**config.mk**
```make
export PLATFORM = asap7
export DESIGN_NAME = fft_frame_collector
export DESIGN_NICKNAME = d
export VERILOG_FILES = /design/src/rtl/fft_pkg.sv /design/src/rtl/fft_wr_addr_gen.sv /design/src/rtl/fft_frame_collector.sv
export SDC_FILE = /design/constraint.sdc
export NUM_CORES = 1
export LEC_CHECK = 0
export BUFFER_PORTS_ARGS = -buffer_cell BUFx2_ASAP7_75t_R
export CAP_MARGIN = 0
export CORE_MARGIN = 1.2
export CORE_UTILIZATION = 63
export CORNER = WC
export DETAILED_ROUTE_END_ITERATION = 16
export PLACE_DENSITY_LB_ADDON = 0.15
export SETUP_SLACK_MARGIN = 50.0
export SLEW_MARGIN = 0
export SYNTH_ARGS = -nofsm -noshare
export SYNTH_HDL_FRONTEND = slang
export SYNTH_SLANG_ARGS = --single-unit
```
**constraint.sdc**
```tcl
# times in ps, capacitances in fF
create_clock -name clk -period 750 [get_ports clk]
set_clock_uncertainty 10 [all_clocks]
set_input_delay 37.5 -clock clk [delete_from_list [all_inputs] [get_ports clk]]
set_output_delay 37.5 -clock clk [all_outputs]
set_load 0.5 [all_outputs]
```
**src/rtl/fft_pkg.sv**
```systemverilog
// fft_pkg: shared FFT types and helpers (sample word, log2 size, bit reversal)
package fft_pkg;
    localparam int SAMPLE_W = 16;
    localparam int DEF_SAMPLES = 8;
    localparam int LOG2_SAMPLES = $clog2(DEF_SAMPLES);
    typedef logic [SAMPLE_W-1:0] sample_t;
    function automatic logic [31:0] bitrev(input logic [31:0] idx, input int nbits);
        logic [31:0] r;
        r = '0;
        for (int i = 0; i < nbits; i++) r[nbits-1-i] = idx[i];
        return r;
    endfunction
endpackage

```
**src/rtl/fft_wr_addr_gen.sv**
```systemverilog
// fft_wr_addr_gen: write pointer with wrap and bank address; FFT_FRAME_BITREV_EN bit-reverses the address
module fft_wr_addr_gen
    import fft_pkg::*;
#(
    parameter int SAMPLES = 8,
    localparam int AW = $clog2(SAMPLES)
) (
    input  logic          clk,
    input  logic          rst,
    input  logic          en,
    output logic [AW-1:0] wr_ptr,
    output logic [AW-1:0] addr,
    output logic          last_sample
);
    assign last_sample = wr_ptr == AW'(SAMPLES - 1);
`ifdef FFT_FRAME_BITREV_EN
    assign addr = AW'(bitrev(32'(wr_ptr), AW));
`else
    assign addr = wr_ptr;
`endif
    always_ff @(posedge clk) begin
        if (rst) wr_ptr <= '0;
        else if (en) wr_ptr <= last_sample ? '0 : wr_ptr + 1'b1;
    end
endmodule

```
**src/rtl/fft_frame_collector.sv**
```systemverilog
// fft_frame_collector: ping-pong serial-to-frame collector for the FFT; FFT_FRAME_BITREV_EN stores frames bit-reversed
module fft_frame_collector
    import fft_pkg::*;
#(
    parameter int WIDTH   = 16,
    parameter int SAMPLES = 8,
    parameter int SEQ_W   = 8
) (
    input  logic                       clk,
    input  logic                       rst,
    input  logic                       in_valid,
    output logic                       in_ready,
    input  logic [WIDTH-1:0]           in_data,
    output logic                       frame_valid,
    input  logic                       frame_ready,
    output logic [WIDTH-1:0]           frame_data [SAMPLES-1:0],
    output logic [SEQ_W-1:0]           frame_seq,
    output logic [$clog2(SAMPLES)-1:0] in_frame_fill
);
    localparam int AW = $clog2(SAMPLES);
    logic [1:0]       full;
    logic             wr_bank, rd_bank, last_sample;
    logic [SEQ_W-1:0] seq;
    logic [AW-1:0]    addr;
    logic [WIDTH-1:0] bank [2][SAMPLES];
    logic             wr_en, rd_en;
    assign in_ready    = !full[wr_bank];
    assign frame_valid = full[rd_bank];
    assign frame_seq   = seq;
    assign wr_en       = in_valid && in_ready;
    assign rd_en       = frame_valid && frame_ready;
    fft_wr_addr_gen #(.SAMPLES(SAMPLES)) u_addr (
        .clk(clk),
        .rst(rst),
        .en(wr_en),
        .wr_ptr(in_frame_fill),
        .addr(addr),
        .last_sample(last_sample)
    );
    for (genvar i = 0; i < SAMPLES; i++) begin : g_out
        assign frame_data[i] = bank[rd_bank][i];
    end
    always_ff @(posedge clk) begin
        if (wr_en) bank[wr_bank][addr] <= in_data;
    end
    // a write into wr_bank and a read from rd_bank never target the same bank
    always_ff @(posedge clk) begin
        if (rst) begin
            full    <= '0;
            wr_bank <= 1'b0;
            rd_bank <= 1'b0;
            seq     <= '0;
        end else begin
            if (wr_en && last_sample) begin
                full[wr_bank] <= 1'b1;
                wr_bank       <= ~wr_bank;
            end
            if (rd_en) begin
                full[rd_bank] <= 1'b0;
                rd_bank       <= ~rd_bank;
                seq           <= seq + 1'b1;
            end
        end
    end
endmodule

```
Yosys cells after proc, flatten, opt, wreduce, memory -nomap -nowiden
Memory sizes are Yosys's and may differ from the RTL's. A register that Yosys moved wholly into a read port is not among the register bits. Index checks and enable logic that the tools add are counted.

Memories: 1. Register bits after elaboration: 15. Bits in read-only memories: 0. Bits of input ports: 20. Latch bits: 0. Memory bits (writable): 256.

Add/sub/neg operators: 2. Reductions and logical operators: 7. Eq/ne operators: 1. Bitwise gates (word level): 6. Multiplexer cells: 18. Shifts and indexed selects: 0. Div/mod/pow operators: 0. Multipliers: 0. Magnitude comparators: 6.

Memories: bank (depth 2, bits a word 128, rd ports 1, clocked after Yosys merged registers in 1, write ports 1, line fft_frame_collector.sv:25) `logic [WIDTH-1:0] bank [2][SAMPLES];`.

Operator list (count): $mux W128 (1); $demux W16 S3 (1); $mux W16 (1); $mux W1 (9); $add A8 B1 Y8 const B (1); $logic_and A1 B1 Y1 (6); $mux W2 (3); $ge A4 B4 Y1 const B (1); $lt A1 B2 Y1 const B (2); $lt A4 B1 Y1 const B (1); $not A3 Y4 (1); $add A3 B1 Y3 const B (1); $eq A3 B3 Y1 const B (1); $mux W3 (1); $and A2 B2 Y2 (1); $demux W1 S1 (2); $ge A1 B1 Y1 const B (2); $not A1 Y1 (2); $not A2 Y2 (1); $or A2 B2 Y2 (1); $logic_not A1 Y1 (1).

Depth between registers and ports, before layout
Gate-level depths: netlist of run 1.

Word-level depth: 9. Gate-level depth with buffers: 8. Gate-level depth less buffers: 5.

Hierarchy
Synthesis of run 1 repeated with hierarchy kept, for this count alone.

Cell total of the unflattened synthesis: 1469. Area, all modules: 182.658 µm².

By module, submodules not included: fft_frame_collector (cells an instance 1449, area an instance 180.311 µm², instances 1, sequential area each 78.440 µm²); fft_wr_addr_gen (cells an instance 20, area an instance 2.347 µm², instances 1, sequential area each 0.875 µm²).

Worst setup path before layout of run 1
OpenSTA, ideal clock, no wires.

Path kind: register to register. Start: register u_addr.wr_ptr[2] (netlist: u_addr.addr[2]). End: memory bank[0][87] in the netlist's numbering. Data required time: 711.9 ps. Period minus slack after synthesis: 390.2 ps. Path buffers: 3. Data arrival time: 352.2 ps. Cell stages (with the launch flop): 7. Slack: 359.8 ps. Library setup time: 28.1 ps. Cells stage by stage: DFFHQNx1 > BUFx2 > AND4x1 > BUFx3 > BUFx2 > AND4x1 > AO21x2.

Cells in the longest elaborated chain, start to end: 6. Elaborated cells between the ends (all ways): 7. Classes of those cells: 2 x order compare; 3 x mux; 1 x bitwise; 1 x reduce/logical.

Ends and longest elaborated chain: from (decl) (line fft_wr_addr_gen.sv:11) `output logic [AW-1:0] wr_ptr,`; from (signal assigned) (line fft_wr_addr_gen.sv:23) `else if (en) wr_ptr <= last_sample ? '0 : wr_ptr + 1'b1;`; $not A3 Y4 (implied by the code) * (line fft_frame_collector.sv:44) `if (wr_en) bank[wr_bank][addr] <= in_data;`; $ge A4 B4 Y1 (implied by the code) / $lt A4 B1 Y1 (equally long branches) (line fft_frame_collector.sv:44); $logic_and A1 B1 Y1 (implied by the code) (line fft_frame_collector.sv:44); $mux W16 (implied by the code) (line fft_frame_collector.sv:44); $demux W16 S3 * (line fft_frame_collector.sv:44); $mux W128 (implied by the code) * (line fft_frame_collector.sv:44); to (decl) (line fft_frame_collector.sv:25).

Mark *: on every way between the ends. The rest lies on a longest branch, timed or not.

Worst setup path in the final report of run 1
Start: register wr_bank. End: output port in_ready.

Cells in the longest elaborated chain, start to end: 3.

Ends and longest elaborated chain: from (decl) (line fft_frame_collector.sv:22) `logic wr_bank, rd_bank, last_sample;`; from (signal assigned) (line fft_frame_collector.sv:56) `wr_bank <= ~wr_bank;`; $mux W1 (implied by the code) (2 in series) (line fft_frame_collector.sv:27) `assign in_ready = !full[wr_bank];`; $logic_not A1 Y1 (line fft_frame_collector.sv:27); to (decl) (line fft_frame_collector.sv:12) `output logic in_ready,`.

Every way passes these cells. The select of a mux whose other input is x is not followed.

==> results of run 1 <==
-- through the flow --
stage               hold slack (ps)  cell area (um^2)   util  std cells  total power [mW]
global placement               68.0               185  0.670       1608             0.600
global route                  0.100               197  0.711       1704             0.905
floorplan                      40.2               179      -       1435             0.552
detailed placement             68.7               185  0.670       1608             0.601
finish                         5.10               197  0.711       1704             0.880
CTS                            1.12               196  0.710       1699             0.883
-- power breakdown --
group,total (mW),internal [mW],switching [mW]
clock,0.289,0.171,0.118
combinational,0.167,0.107,0.0588
sequential,0.424,0.396,0.0267
total,0.880,0.674,0.203
-- sequential cells by signal (all words and copies together) (netlist names), named ones only --
signal       flops
bank           256
wr_bank          1
full             2
frame_seq        8
u_addr.addr      3
rd_bank          1
-- kinds of logic after synthesis --
kind of cell,synth area share
simple gates,0.229
buf+inv,0.105
compound gates,0.221
flops,0.443
xor+xnor,0.000896
-- cells in the mapped netlist (3+ instances only) --
| master | n | area, um^2 |
|---|---|---|
| NAND3x2_ASAP7_75t_R | 4 | 1.17 |
| AO21x1_ASAP7_75t_R | 145 | 12.7 |
| OA21x2_ASAP7_75t_R | 241 | 24.6 |
| NOR2x1_ASAP7_75t_R | 69 | 6.04 |
| NAND2x1_ASAP7_75t_R | 246 | 21.5 |
| AOI21x1_ASAP7_75t_R | 6 | 0.700 |
| BUFx4f_ASAP7_75t_R | 4 | 0.467 |
| OR5x1_ASAP7_75t_R | 4 | 0.467 |
| AND3x1_ASAP7_75t_R | 28 | 2.45 |
| BUFx3_ASAP7_75t_R | 35 | 3.06 |
| OR3x1_ASAP7_75t_R | 3 | 0.262 |
| INVx1_ASAP7_75t_R | 192 | 8.40 |
| AO21x2_ASAP7_75t_R | 10 | 1.02 |
| OR4x1_ASAP7_75t_R | 5 | 0.510 |
| DFFHQNx1_ASAP7_75t_R | 272 | 79.3 |
| AND4x1_ASAP7_75t_R | 69 | 7.04 |
| BUFx2_ASAP7_75t_R | 80 | 5.83 |
-- layer usage --
metal | GRT usage | part of all wire
M3 | 0.224 | 0.47
M6 | 0 | 0
M7 | 0 | 0
M5 | 0.0282 | 0.037
M4 | 0.0310 | 0.11
M2 | 0.272 | 0.38
-- cells in the final DEF, fill, tap and decap left out, types with 2 or more instances in the layout --
master,instances
BUFx6f_ASAP7_75t_R,2
NAND2x1_ASAP7_75t_R,246
INVx4_ASAP7_75t_R,2
AND2x2_ASAP7_75t_R,2
OA211x2_ASAP7_75t_R,2
NAND3x2_ASAP7_75t_R,4
BUFx4_ASAP7_75t_R,5
BUFx3_ASAP7_75t_R,5
OR5x1_ASAP7_75t_R,4
AND4x1_ASAP7_75t_R,69
BUFx8_ASAP7_75t_R,32
BUFx10_ASAP7_75t_R,3
OA21x2_ASAP7_75t_R,241
DFFHQNx1_ASAP7_75t_R,271
BUFx2_ASAP7_75t_R,206
OR4x1_ASAP7_75t_R,5
BUFx4f_ASAP7_75t_R,16
NAND3x1_ASAP7_75t_R,2
INVx1_ASAP7_75t_R,192
AO21x1_ASAP7_75t_R,145
NOR2x1_ASAP7_75t_R,69
OR3x1_ASAP7_75t_R,3
AND3x1_ASAP7_75t_R,28
AOI21x1_ASAP7_75t_R,6
AND5x2_ASAP7_75t_R,2
AO21x2_ASAP7_75t_R,10
-- worst max-delay path: stages, from the launching register on --
cell,delay [ps]
DFFHQNx1_ASAP7_75t_R,134
INVx1_ASAP7_75t_R,72
AOI21x1_ASAP7_75t_R,50
INVx4_ASAP7_75t_R,105
BUFx2_ASAP7_75t_R,66
-- timing repair --
item / CTS / global route
hold buffers: 29 / 5
endpoints found under the hold margin: 261 / 6
setup endpoints to repair: 0 / 0
-- area by class of cell --
class / count / share of cell area
Clock buffer: 62 / 0.0459
Inverter: 195 / 0.0439
Multi-Input combinational cell: 845 / 0.411
Sequential cell: 272 / 0.403
Tap cell: 122 / 0.0181
Timing Repair Buffer: 208 / 0.0784
-- worst paths after layout --
kind | from | to
worst min register to register | frame_seq[2]$_SDFFE_PP0P_ | frame_seq[2]$_SDFFE_PP0P_
worst min-delay path | in_data[7] | bank[1][71]$_DFFE_PP_
worst max-delay path | wr_bank$_SDFFE_PP0P_ | in_ready
worst max register to register | wr_bank$_SDFFE_PP0P_ | bank[0][21]$_DFFE_PP_
==> summary.md, run 1 <==
| Metric | Value |
|---|---|
| Status | finished, final reports clean |
| All-Layer GR Usage | 0.113 |
| Total power density per cell area | 4470 nW/um^2 |
| Number of endpoints with negative hold slack in the final report | 0 |
| Type of destination of the critical path | output port |
| Ant diodes | 0 |
| Class of the most critical setup path | reg2out |
| Quantity of I/O buffers inserted on ports | 160 |
| Fillers | 1,509 |
| FMAX | 1.59 GHz |
| H-tree Lvls | 2 |
| Detailed placement HPWL | 2200 um |
| Depth of the worst hold-timing path | 3 |
| Average routed wire per standard cell | 2.08 um |
| Maximum number of pins on one net before global-route repair | 75 |
| Post-route clock period utilization | 0.838 |
| Area delta synth->final | 9.98% |
| Via count of the first global-routing pass | 10,700 |
| CTS tree | done |
| Total routed wire length on the M2 layer | 1340 um |
| Final critical delay including setup and external delays | 628 ps |
| Total wire length after detailed routing | 3540 um |
| Path type of the worst min-delay path | in2reg |
| Floorplan row count | 61 |
| Max clock buf depth | 3 |
| Insertion delay to the later sink of the worst-skew pair | 135 ps |
| Most frequently used flop master after synthesis | DFFHQNx1_ASAP7_75t_R |
| Syn_area_per_cell | 0.125 um^2 |
| Layout cell share with drive strength beyond 1 | 0.341 |
| Flop2flop setup slack | 185 ps |
| Length in cells of the worst reg-to-reg path | 5 |
| ANT nets after route | 0 |
| Total congestion overflow after global routing | 0 |
| Number of iterations in the first detailed-routing pass | 4 |
| Flop and latch count out of synthesis | 272 |
| Number of remaining DRC errors | 0 |
| Cts bufs inserted | 34 |
| Core outline area | 277 um^2 |
| Starting utilization of the core area | 0.647 |
| M3 routed wirelength | 1660 um |
| Max_cap viols | 0 |
| Count of instances resized after the clock tree is built | 0 |
| Count of yosys warnings during synthesis | 1 |
| Width of the die | 19.3 um |
| Cell count after synthesis | 1,435 |
| Remaining max-slew budget at the tightest pin | 0.252 |
| Number of placed I/O pins | 161 |
| Setup repair after global routing missed its margin | false |
| Synthesized area | 179 um^2 |
| Number of nets in the finished design | 1,576 |
| Clock transition time at the flip-flop clock pins of the worst setup and hold paths | 23 ps |
| Num Clock Sinks | 272 |
| Element type at the critical path start | flip-flop |
| Die outline height | 19.3 um |
| Final max-slew violation count | 0 |
| Leakage power summed over all cells | 2540 nW |
| Area occupied by multi-input gates | 80.8 um^2 |
| Fraction of the yosys area taken by sequential cells | 0.443 |
| Share of synthesized flip-flops with an asynchronous set or reset | 0 |
| Data required time at the worst endpoint | 703 ps |
| Max Fanout on Critical Path | 72 |
| Maximum vdd drop | 1830 uV |
| Vias after detailed routing | 12,200 |
| Count of different cell masters after synthesis | 32 |
| Worst setup slack after placement | 211 ps |
| Clock tree root driver cell | BUFx4_ASAP7_75t_R |
| Final setup viols | 0 |
| Smallest setup slack after layout | 122 ps |
| Count of routing violations after the opening detailed-route iteration | 245 |
| Number of setup buffers added after CTS | 0 |
| Total negative slack | 0 ps |
| Number of nets produced by synthesis | 1,455 |
| Sequential cell area | 79.3 um^2 |
| Global-route wire length before repair | 5470 um |
| Slew at the pin closest to its max-slew limit | 240 ps |
| M4 Routed Length | 407 um |
| Final GP Congestion | 0.549 |
| Total Die Area | 371 um^2 |
| Worst path arrival time | 581 ps |
| Via density per instance | 7.13 |
No activity file was read; power rests on OpenSTA's default activity.
==> run 2, diff against run 1 <==
--- a/config.mk
+++ b/config.mk
@@ -8,7 +8,7 @@
 export BUFFER_PORTS_ARGS = -buffer_cell BUFx2_ASAP7_75t_R
 export CAP_MARGIN = 0
 export CORE_MARGIN = 1.2
-export CORE_UTILIZATION = 63
+export CORE_UTILIZATION = 59
 export CORNER = WC
 export DETAILED_ROUTE_END_ITERATION = 16
 export PLACE_DENSITY_LB_ADDON = 0.15
==> constraint.sdc (replaced) <==
# times in ps, capacitances in fF
create_clock -name clk -period 640 [get_ports clk]
set_clock_uncertainty 10 [all_clocks]
set_input_delay 32 -clock clk [delete_from_list [all_inputs] [get_ports clk]]
set_output_delay 32 -clock clk [all_outputs]
set_load 0.5 [all_outputs]
==> summary.md, run 2 (same netlist as run 1, synthesis figures left out) <==
| Metric | Value |
|---|---|
| Status | finished, final reports clean (unchanged) |
| Worst setup slack after placement | 127 ps (was 211 ps) |
| Max_cap viols | 0 (unchanged) |
| Total wire length after detailed routing | 3710 um (was 3540 um) |
| Final max-slew violation count | 0 (unchanged) |
| Core outline area | 295 um^2 (was 277 um^2) |
| Floorplan row count | 63 (was 61) |
| Layout cell share with drive strength beyond 1 | 0.352 (was 0.341) |
| Final setup viols | 0 (unchanged) |
| Internal Pwr Total | 785 uW (was 674 uW) |
| Remaining max-slew budget at the tightest pin | 0.152 (was 0.252) |
| Switching Share | 0.236 (was 0.231) |
| M4 Routed Length | 430 um (was 407 um) |
| Post-route clock period utilization | 0.858 |
| Most frequent standard cell in the layout excluding fill and tap cells | DFFHQNx1_ASAP7_75t_R (unchanged) |
| Total Die Area | 393 um^2 (was 371 um^2) |
| Global-route wire length before repair | 5630 um (was 5470 um) |
| Number of placed instances with taps included | 1,614 (was 1,608) |
| Area delta synth->final | 11.1% (was 9.98%) |
| R2R Path End | bank[1][84]$_DFFE_PP_ (was bank[0][21]$_DFFE_PP_) |
| Width of the die | 19.8 um (was 19.3 um) |
| Max clock buf depth | 3 (unchanged) |
| Length in cells of the worst reg-to-reg path | 7 (was 5) |
| Register bank with the most flops | bank (unchanged) |
| Number of endpoints with negative hold slack in the final report | 0 (unchanged) |
| Total routed wire length on the M2 layer | 1420 um (was 1340 um) |
| Num Clock Sinks | 272 (unchanged) |
| Clock tree root driver cell | BUFx4_ASAP7_75t_R (unchanged) |
| Class of the most critical setup path | reg2out (unchanged) |
| Slew at the pin closest to its max-slew limit | 271 ps (was 240 ps) |
| Worst hold path startpoint | in_data[8] (was in_data[7]) |
| Logic pwr share | 0.192 (was 0.190) |
| Element type at the critical path start | flip-flop (unchanged) |
| Clock transition time at the flip-flop clock pins of the worst setup and hold paths | 22 ps (was 23 ps) |
| Depth of the worst hold-timing path | 4 (was 3) |
| Maximum number of pins on one net before global-route repair | 94 (was 75) |
| Smallest setup slack after layout | 91.0 ps (was 122 ps) |
| Hold worst-path end | bank[1][120]$_DFFE_PP_ (was bank[1][71]$_DFFE_PP_) |
| Final GP Congestion | 0.543 (was 0.549) |
| Number of placed I/O pins | 161 (unchanged) |
| CTS tree | done (unchanged) |
| CP max stage cell | DFFHQNx1_ASAP7_75t_R (unchanged) |
| M3 routed wirelength | 1710 um (was 1660 um) |
| Finished Layout Cells | 1,733 (was 1,704) |
| Total congestion overflow after global routing | 0 (unchanged) |
| Starting utilization of the core area | 0.607 (was 0.647) |
| Max Fanout on Critical Path | 56 (was 72) |
| Insertion delay to the later sink of the worst-skew pair | 136 ps (was 135 ps) |
| Startpoint of the most critical setup path | wr_bank$_SDFFE_PP0P_ (unchanged) |
| Count of routing violations after the opening detailed-route iteration | 323 (was 245) |
| Clock group share of total power | 0.326 (was 0.328) |
| Maximum single-stage delay on the critical path | 91 ps (was 134 ps) |
| Ant diodes | 0 (unchanged) |
| Setup repair after global routing missed its margin | false (unchanged) |
| H-tree Lvls | 2 (unchanged) |
| Flop2flop setup slack | 119 ps (was 185 ps) |
| Leakage power summed over all cells | 2560 nW (was 2540 nW) |
| Sequential Power Share | 0.482 (about the same) |
| Commonest non-fill, non-tap cells in the layout | 271 x DFFHQNx1_ASAP7_75t_R, 246 x NAND2x1_ASAP7_75t_R, 241 x OA21x2_ASAP7_75t_R (unchanged) |
| Data required time at the worst endpoint | 598 ps (was 703 ps) |
| ANT nets after route | 0 (unchanged) |
| Critical path cell sequence | BUFx2, AND2x4, AOI21x1, INVx4, BUFx2 (was INVx1, AOI21x1, INVx4, BUFx2) |
| Number of iterations in the first detailed-routing pass | 4 (unchanged) |
| Maximum vdd drop | 2280 uV (was 1830 uV) |
| Origin of the critical flop-to-flop path | wr_bank$_SDFFE_PP0P_ (unchanged) |
| Final critical delay including setup and external delays | 549 ps |
| All-Layer GR Usage | 0.111 (was 0.113) |
| Vias after detailed routing | 12,300 (was 12,200) |
| Total power density per cell area | 5180 nW/um^2 (was 4470 nW/um^2) |
| Die outline height | 19.8 um (was 19.3 um) |
| Most used cell along the critical path | BUFx2_ASAP7_75t_R |
| Net switching power figure | 244 uW (was 203 uW) |
| Average routed wire per standard cell | 2.14 um (was 2.08 um) |
| Total negative slack | 0 ps (unchanged) |
| Number of nets in the finished design | 1,603 (was 1,576) |
| Detailed placement HPWL | 2200 um (about the same) |
| Count of instances resized after the clock tree is built | 0 (unchanged) |
| Fillers | 1,650 (was 1,509) |
| FMAX | 1.82 GHz |
| Max FFs per register | 256 (unchanged) |
| Uppermost signal routing layer after detailed routing | M5 (unchanged) |
| Type of destination of the critical path | output port (unchanged) |
| Cts bufs inserted | 35 (was 34) |
| Path type of the worst min-delay path | in2reg (unchanged) |
| Quantity of I/O buffers inserted on ports | 160 (unchanged) |
| Via count of the first global-routing pass | 10,800 (was 10,700) |
| Number of remaining DRC errors | 0 (unchanged) |
| Via density per instance | 7.09 (was 7.13) |
| Worst path arrival time | 507 ps (was 581 ps) |
## run 2: cell count changes in the layout (fill, tap and decap cells not counted)
cell                      before  now
BUFx2_ASAP7_75t_R            206  232
BUFx4f_ASAP7_75t_R            16   11
BUFx3_ASAP7_75t_R              5    8
BUFx10_ASAP7_75t_R             3    1
BUFx24_ASAP7_75t_R             0    1
BUFx5_ASAP7_75t_R              1    2
BUFx8_ASAP7_75t_R             32   31
CKINVDCx6p67_ASAP7_75t_R       0    1
INVx3_ASAP7_75t_R              0    1
## run 2: critical path: cells and delay by family (launching register included)
family | cells | cell delay (ps)
compound gates | 1 | 36
buf+inv | 3 | 198
flops | 1 | 91
simple gates | 1 | 40
## run 2: how the worst max path moves through the flow
stage                            end  slack [ps]  cells after the start
2_1_floorplan  bank[0][87]$_DFFE_PP_         250                      6
3_3_place_gp   bank[0][95]$_DFFE_PP_         133                      7
3_5_place_dp   bank[0][81]$_DFFE_PP_         127                      7
4_1_cts                frame_data[2]          90                      4
5_1_grt                frame_data[2]          67                      4
6_report                    in_ready          91                      5
## run 2: stage by stage
stage / hold slack, ps / util / area (um^2) / power, mW
after floorplan: 34.7 / - / 179 / 0.647
after global placement: 66.7 / 0.630 / 186 / 0.702
after detailed placement: 66.9 / 0.630 / 186 / 0.704
after CTS: 0.158 / 0.673 / 199 / 1.03
after global routing: 1.59 / 0.674 / 199 / 1.06
final: 6.06 / 0.674 / 199 / 1.03
## run 2: repair_timing
item | 4_1_cts | 5_1_grt
setup buffers | 0 | 0
endpoints found under the hold margin | 269 | 21
setup endpoints to repair | 0 | 0
hold buffers | 53 | 5
## run 2: power by group through the flow
stage,Clock (mW),Combinational [mW],Sequential [mW]
6_report,0.336,0.198,0.497
3_5_place_dp,0,0.194,0.509
3_3_place_gp,0,0.193,0.509
2_1_floorplan,0,0.141,0.506
5_1_grt,0.351,0.210,0.499
4_1_cts,0.337,0.200,0.497
## run 2: cell type report
type / instances / area (um^2) / area share
Timing Repair Buffer: 234 / 17.4 / 0.0875
Multi-Input combinational cell: 845 / 80.8 / 0.406
Sequential cell: 272 / 79.3 / 0.399
Clock inverter: 2 / 0.423 / 0.00213
Tap cell: 126 / 3.67 / 0.0185
Clock buffer: 59 / 8.59 / 0.0432
Inverter: 195 / 8.63 / 0.0434
## run 2: layer usage
metal	up-vias	global-route usage
M4	147	0.0288
M2	6537	0.271
M5	0	0.0272
M7	-	0
M1	4917	-
M6	0	0
M3	691	0.218
==> run 3, diff against run 2 <==
--- a/config.mk
+++ b/config.mk
@@ -11,7 +11,7 @@
 export CORE_UTILIZATION = 59
 export CORNER = WC
 export DETAILED_ROUTE_END_ITERATION = 16
-export PLACE_DENSITY_LB_ADDON = 0.15
+export PLACE_DENSITY = 0.82
 export SETUP_SLACK_MARGIN = 50.0
 export SLEW_MARGIN = 0
 export SYNTH_ARGS = -nofsm -noshare
==> summary.md, run 3 (same netlist as run 1, synthesis figures left out) <==
| Metric | Value |
|---|---|
| Status | finished, final reports clean (unchanged) |
| Width of the die | 19.8 um (unchanged) |
| Clock group share of total power | 0.307 (was 0.326) |
| Worst path arrival time | 528 ps (was 507 ps) |
| Average routed wire per standard cell | 2.17 um (was 2.14 um) |
| Max FFs per register | 256 (unchanged) |
| Insertion delay to the later sink of the worst-skew pair | 135 ps (was 136 ps) |
| Via density per instance | 7.26 (was 7.09) |
| Net switching power figure | 235 uW (was 244 uW) |
| Critical path cell sequence | BUFx5, NAND2x1, OA21x2, BUFx2 (was BUFx2, AND2x4, AOI21x1, INVx4, BUFx2) |
| Max_cap viols | 0 (unchanged) |
| Internal Pwr Total | 766 uW (was 785 uW) |
| Count of routing violations after the opening detailed-route iteration | 283 (was 323) |
| Fillers | 1,523 (was 1,650) |
| Floorplan row count | 63 (unchanged) |
| Sequential Power Share | 0.495 (was 0.482) |
| Final GP Congestion | 0.554 (was 0.543) |
| Starting utilization of the core area | 0.607 (unchanged) |
| Area delta synth->final | 10.4% (was 11.1%) |
| Clock tree root driver cell | BUFx4_ASAP7_75t_R (unchanged) |
| Total wire length after detailed routing | 3740 um (was 3710 um) |
| Num Clock Sinks | 272 (unchanged) |
| Clock transition time at the flip-flop clock pins of the worst setup and hold paths | 23 ps (was 22 ps) |
| Cts bufs inserted | 34 (was 35) |
| Final Util | 0.670 (was 0.674) |
| Logic pwr share | 0.198 (was 0.192) |
| Data required time at the worst endpoint | 598 ps (about the same) |
| Ant diodes | 0 (unchanged) |
| Leakage power summed over all cells | 2550 nW (was 2560 nW) |
| Total congestion overflow after global routing | 0 (unchanged) |
| Final setup viols | 0 (unchanged) |
| Slew at the pin closest to its max-slew limit | 311 ps (was 271 ps) |
| Setup repair after global routing missed its margin | false (unchanged) |
| Core outline area | 295 um^2 (unchanged) |
| All-Layer GR Usage | 0.111 (about the same) |
| Max clock buf depth | 3 (unchanged) |
| Number of endpoints with negative hold slack in the final report | 0 (unchanged) |
| Total power density per cell area | 5080 nW/um^2 (was 5180 nW/um^2) |
| Max Fanout on Critical Path | 92 (was 56) |
| Register bank with the most flops | bank (unchanged) |
| Total Die Area | 393 um^2 (unchanged) |
| Vias after detailed routing | 12,500 (was 12,300) |
| Layout cell share with drive strength beyond 1 | 0.349 (was 0.352) |
| Switching Share | 0.234 (was 0.236) |
| H-tree Lvls | 2 (unchanged) |
| Maximum vdd drop | 2410 uV (was 2280 uV) |
| Element type at the critical path start | flip-flop (unchanged) |
| Post-route clock period utilization | 0.890 (was 0.858) |
| Remaining max-slew budget at the tightest pin | 0.0290 (was 0.152) |
| Number of remaining DRC errors | 0 (unchanged) |
| Detailed placement HPWL | 2210 um (was 2200 um) |
| Class of the most critical setup path | reg2out (unchanged) |
| Die outline height | 19.8 um (unchanged) |
| CP max stage cell | DFFHQNx3_ASAP7_75t_R (was DFFHQNx1_ASAP7_75t_R) |
| Maximum number of pins on one net before global-route repair | 108 (was 94) |
| Global-route wire length before repair | 5630 um (about the same) |
| Total negative slack | 0 ps (unchanged) |
| ANT nets after route | 0 (unchanged) |
| Path type of the worst min-delay path | in2reg (unchanged) |
| Smallest setup slack after layout | 70.2 ps (was 91.0 ps) |
| Quantity of I/O buffers inserted on ports | 160 (unchanged) |
| Number of iterations in the first detailed-routing pass | 4 (unchanged) |
| Worst setup slack after placement | 128 ps (was 127 ps) |
| Via count of the first global-routing pass | 10,900 (was 10,800) |
| Area occupied by multi-input gates | 80.8 um^2 (unchanged) |
| Number of placed I/O pins | 161 (unchanged) |
| Most frequent standard cell in the layout excluding fill and tap cells | DFFHQNx1_ASAP7_75t_R (unchanged) |
| Type of destination of the critical path | output port (unchanged) |
| Final critical delay including setup and external delays | 570 ps (was 549 ps) |
| Number of nets in the finished design | 1,600 (was 1,603) |
| Sequential cell area | 79.4 um^2 (was 79.3 um^2) |
| CTS tree | done (unchanged) |
| Commonest non-fill, non-tap cells in the layout | 270 x DFFHQNx1_ASAP7_75t_R, 246 x NAND2x1_ASAP7_75t_R, 241 x OA21x2_ASAP7_75t_R (was 271 x DFFHQNx1_ASAP7_75t_R, 246 x NAND2x1_ASAP7_75t_R, 241 x OA21x2_ASAP7_75t_R) |
| Maximum single-stage delay on the critical path | 119 ps (was 91 ps) |
| Final max-slew violation count | 0 (unchanged) |
| FMAX | 1.76 GHz (was 1.82 GHz) |
run 3: cell count changes in the layout (fill, tap and decap cells not counted), sizes merged:
cell	previous run	this run
BUF	293	284
CKINVDC	1	0
INV	196	197
run 3: metal layers:
layer  wire (um)  up-vias  track usage
M1             -     4906            -
M6             0        0            0
M2          1370     6628        0.267
M5           123        0       0.0247
M3          1770      837        0.220
M4           479      140       0.0317
M7             0        -            0
run 3: layout make-up:
cell class | instances | share of cell area
repair inverters | 2 | 0.000885
inverters | 195 | 0.0438
multi-input cells | 845 | 0.409
repair buffers | 230 | 0.0868
flip-flops and latches | 272 | 0.402
well taps | 126 | 0.0186
clock buffers | 54 | 0.0394
run 3: worst paths after layout:
check | start | slack [ps] | cells past startpoint | to
max | flip-flop | 70 | 4 | frame_data[103]
min | in_data[6] | 7 | 3 | bank[0][38]$_DFFE_PP_
max reg2reg | u_addr.addr[0]$_SDFFE_PP0P_ | 121 | 5 | full[0]$_SDFF_PP0_
min reg2reg | frame_seq[2]$_SDFFE_PP0P_ | 76 | 1 | frame_seq[2]$_SDFFE_PP0P_
run 3: repair_timing:
item,CTS,global route
endpoints found under the setup margin,1,1
hold endpoints to repair,270,8
pin swaps,0,1
gates cloned,0,2
hold buffers,53,2
resized for setup,2,2
setup buffers,0,1
run 3: power groups by stage:
stage / Clock [mW] / Sequential, mW / Combinational (mW)
2_1_floorplan: 0 / 0.506 / 0.141
3_3_place_gp: 0 / 0.509 / 0.193
3_5_place_dp: 0 / 0.509 / 0.195
4_1_cts: 0.308 / 0.497 / 0.200
5_1_grt: 0.321 / 0.499 / 0.210
6_report: 0.308 / 0.497 / 0.198
run 3: worst max-delay path, delay by kind of cell (launching register included):
family | cells | cell delay, ps
buffers and inverters | 2 | 122
flip-flops | 1 | 119
AND/OR/NAND/NOR | 1 | 49
AO/OA/AOI/OAI | 1 | 43
run 3: metrics by stage:
stage	hold slack [ps]	total power [mW]	std cells	instance area, um^2
after floorplan	34.7	0.647	1435	179
after global placement	63.8	0.702	1612	186
after detailed placement	64.7	0.704	1612	186
after CTS	0.113	1.01	1719	197
after global routing	0.222	1.03	1724	198
final	6.89	1.00	1724	198
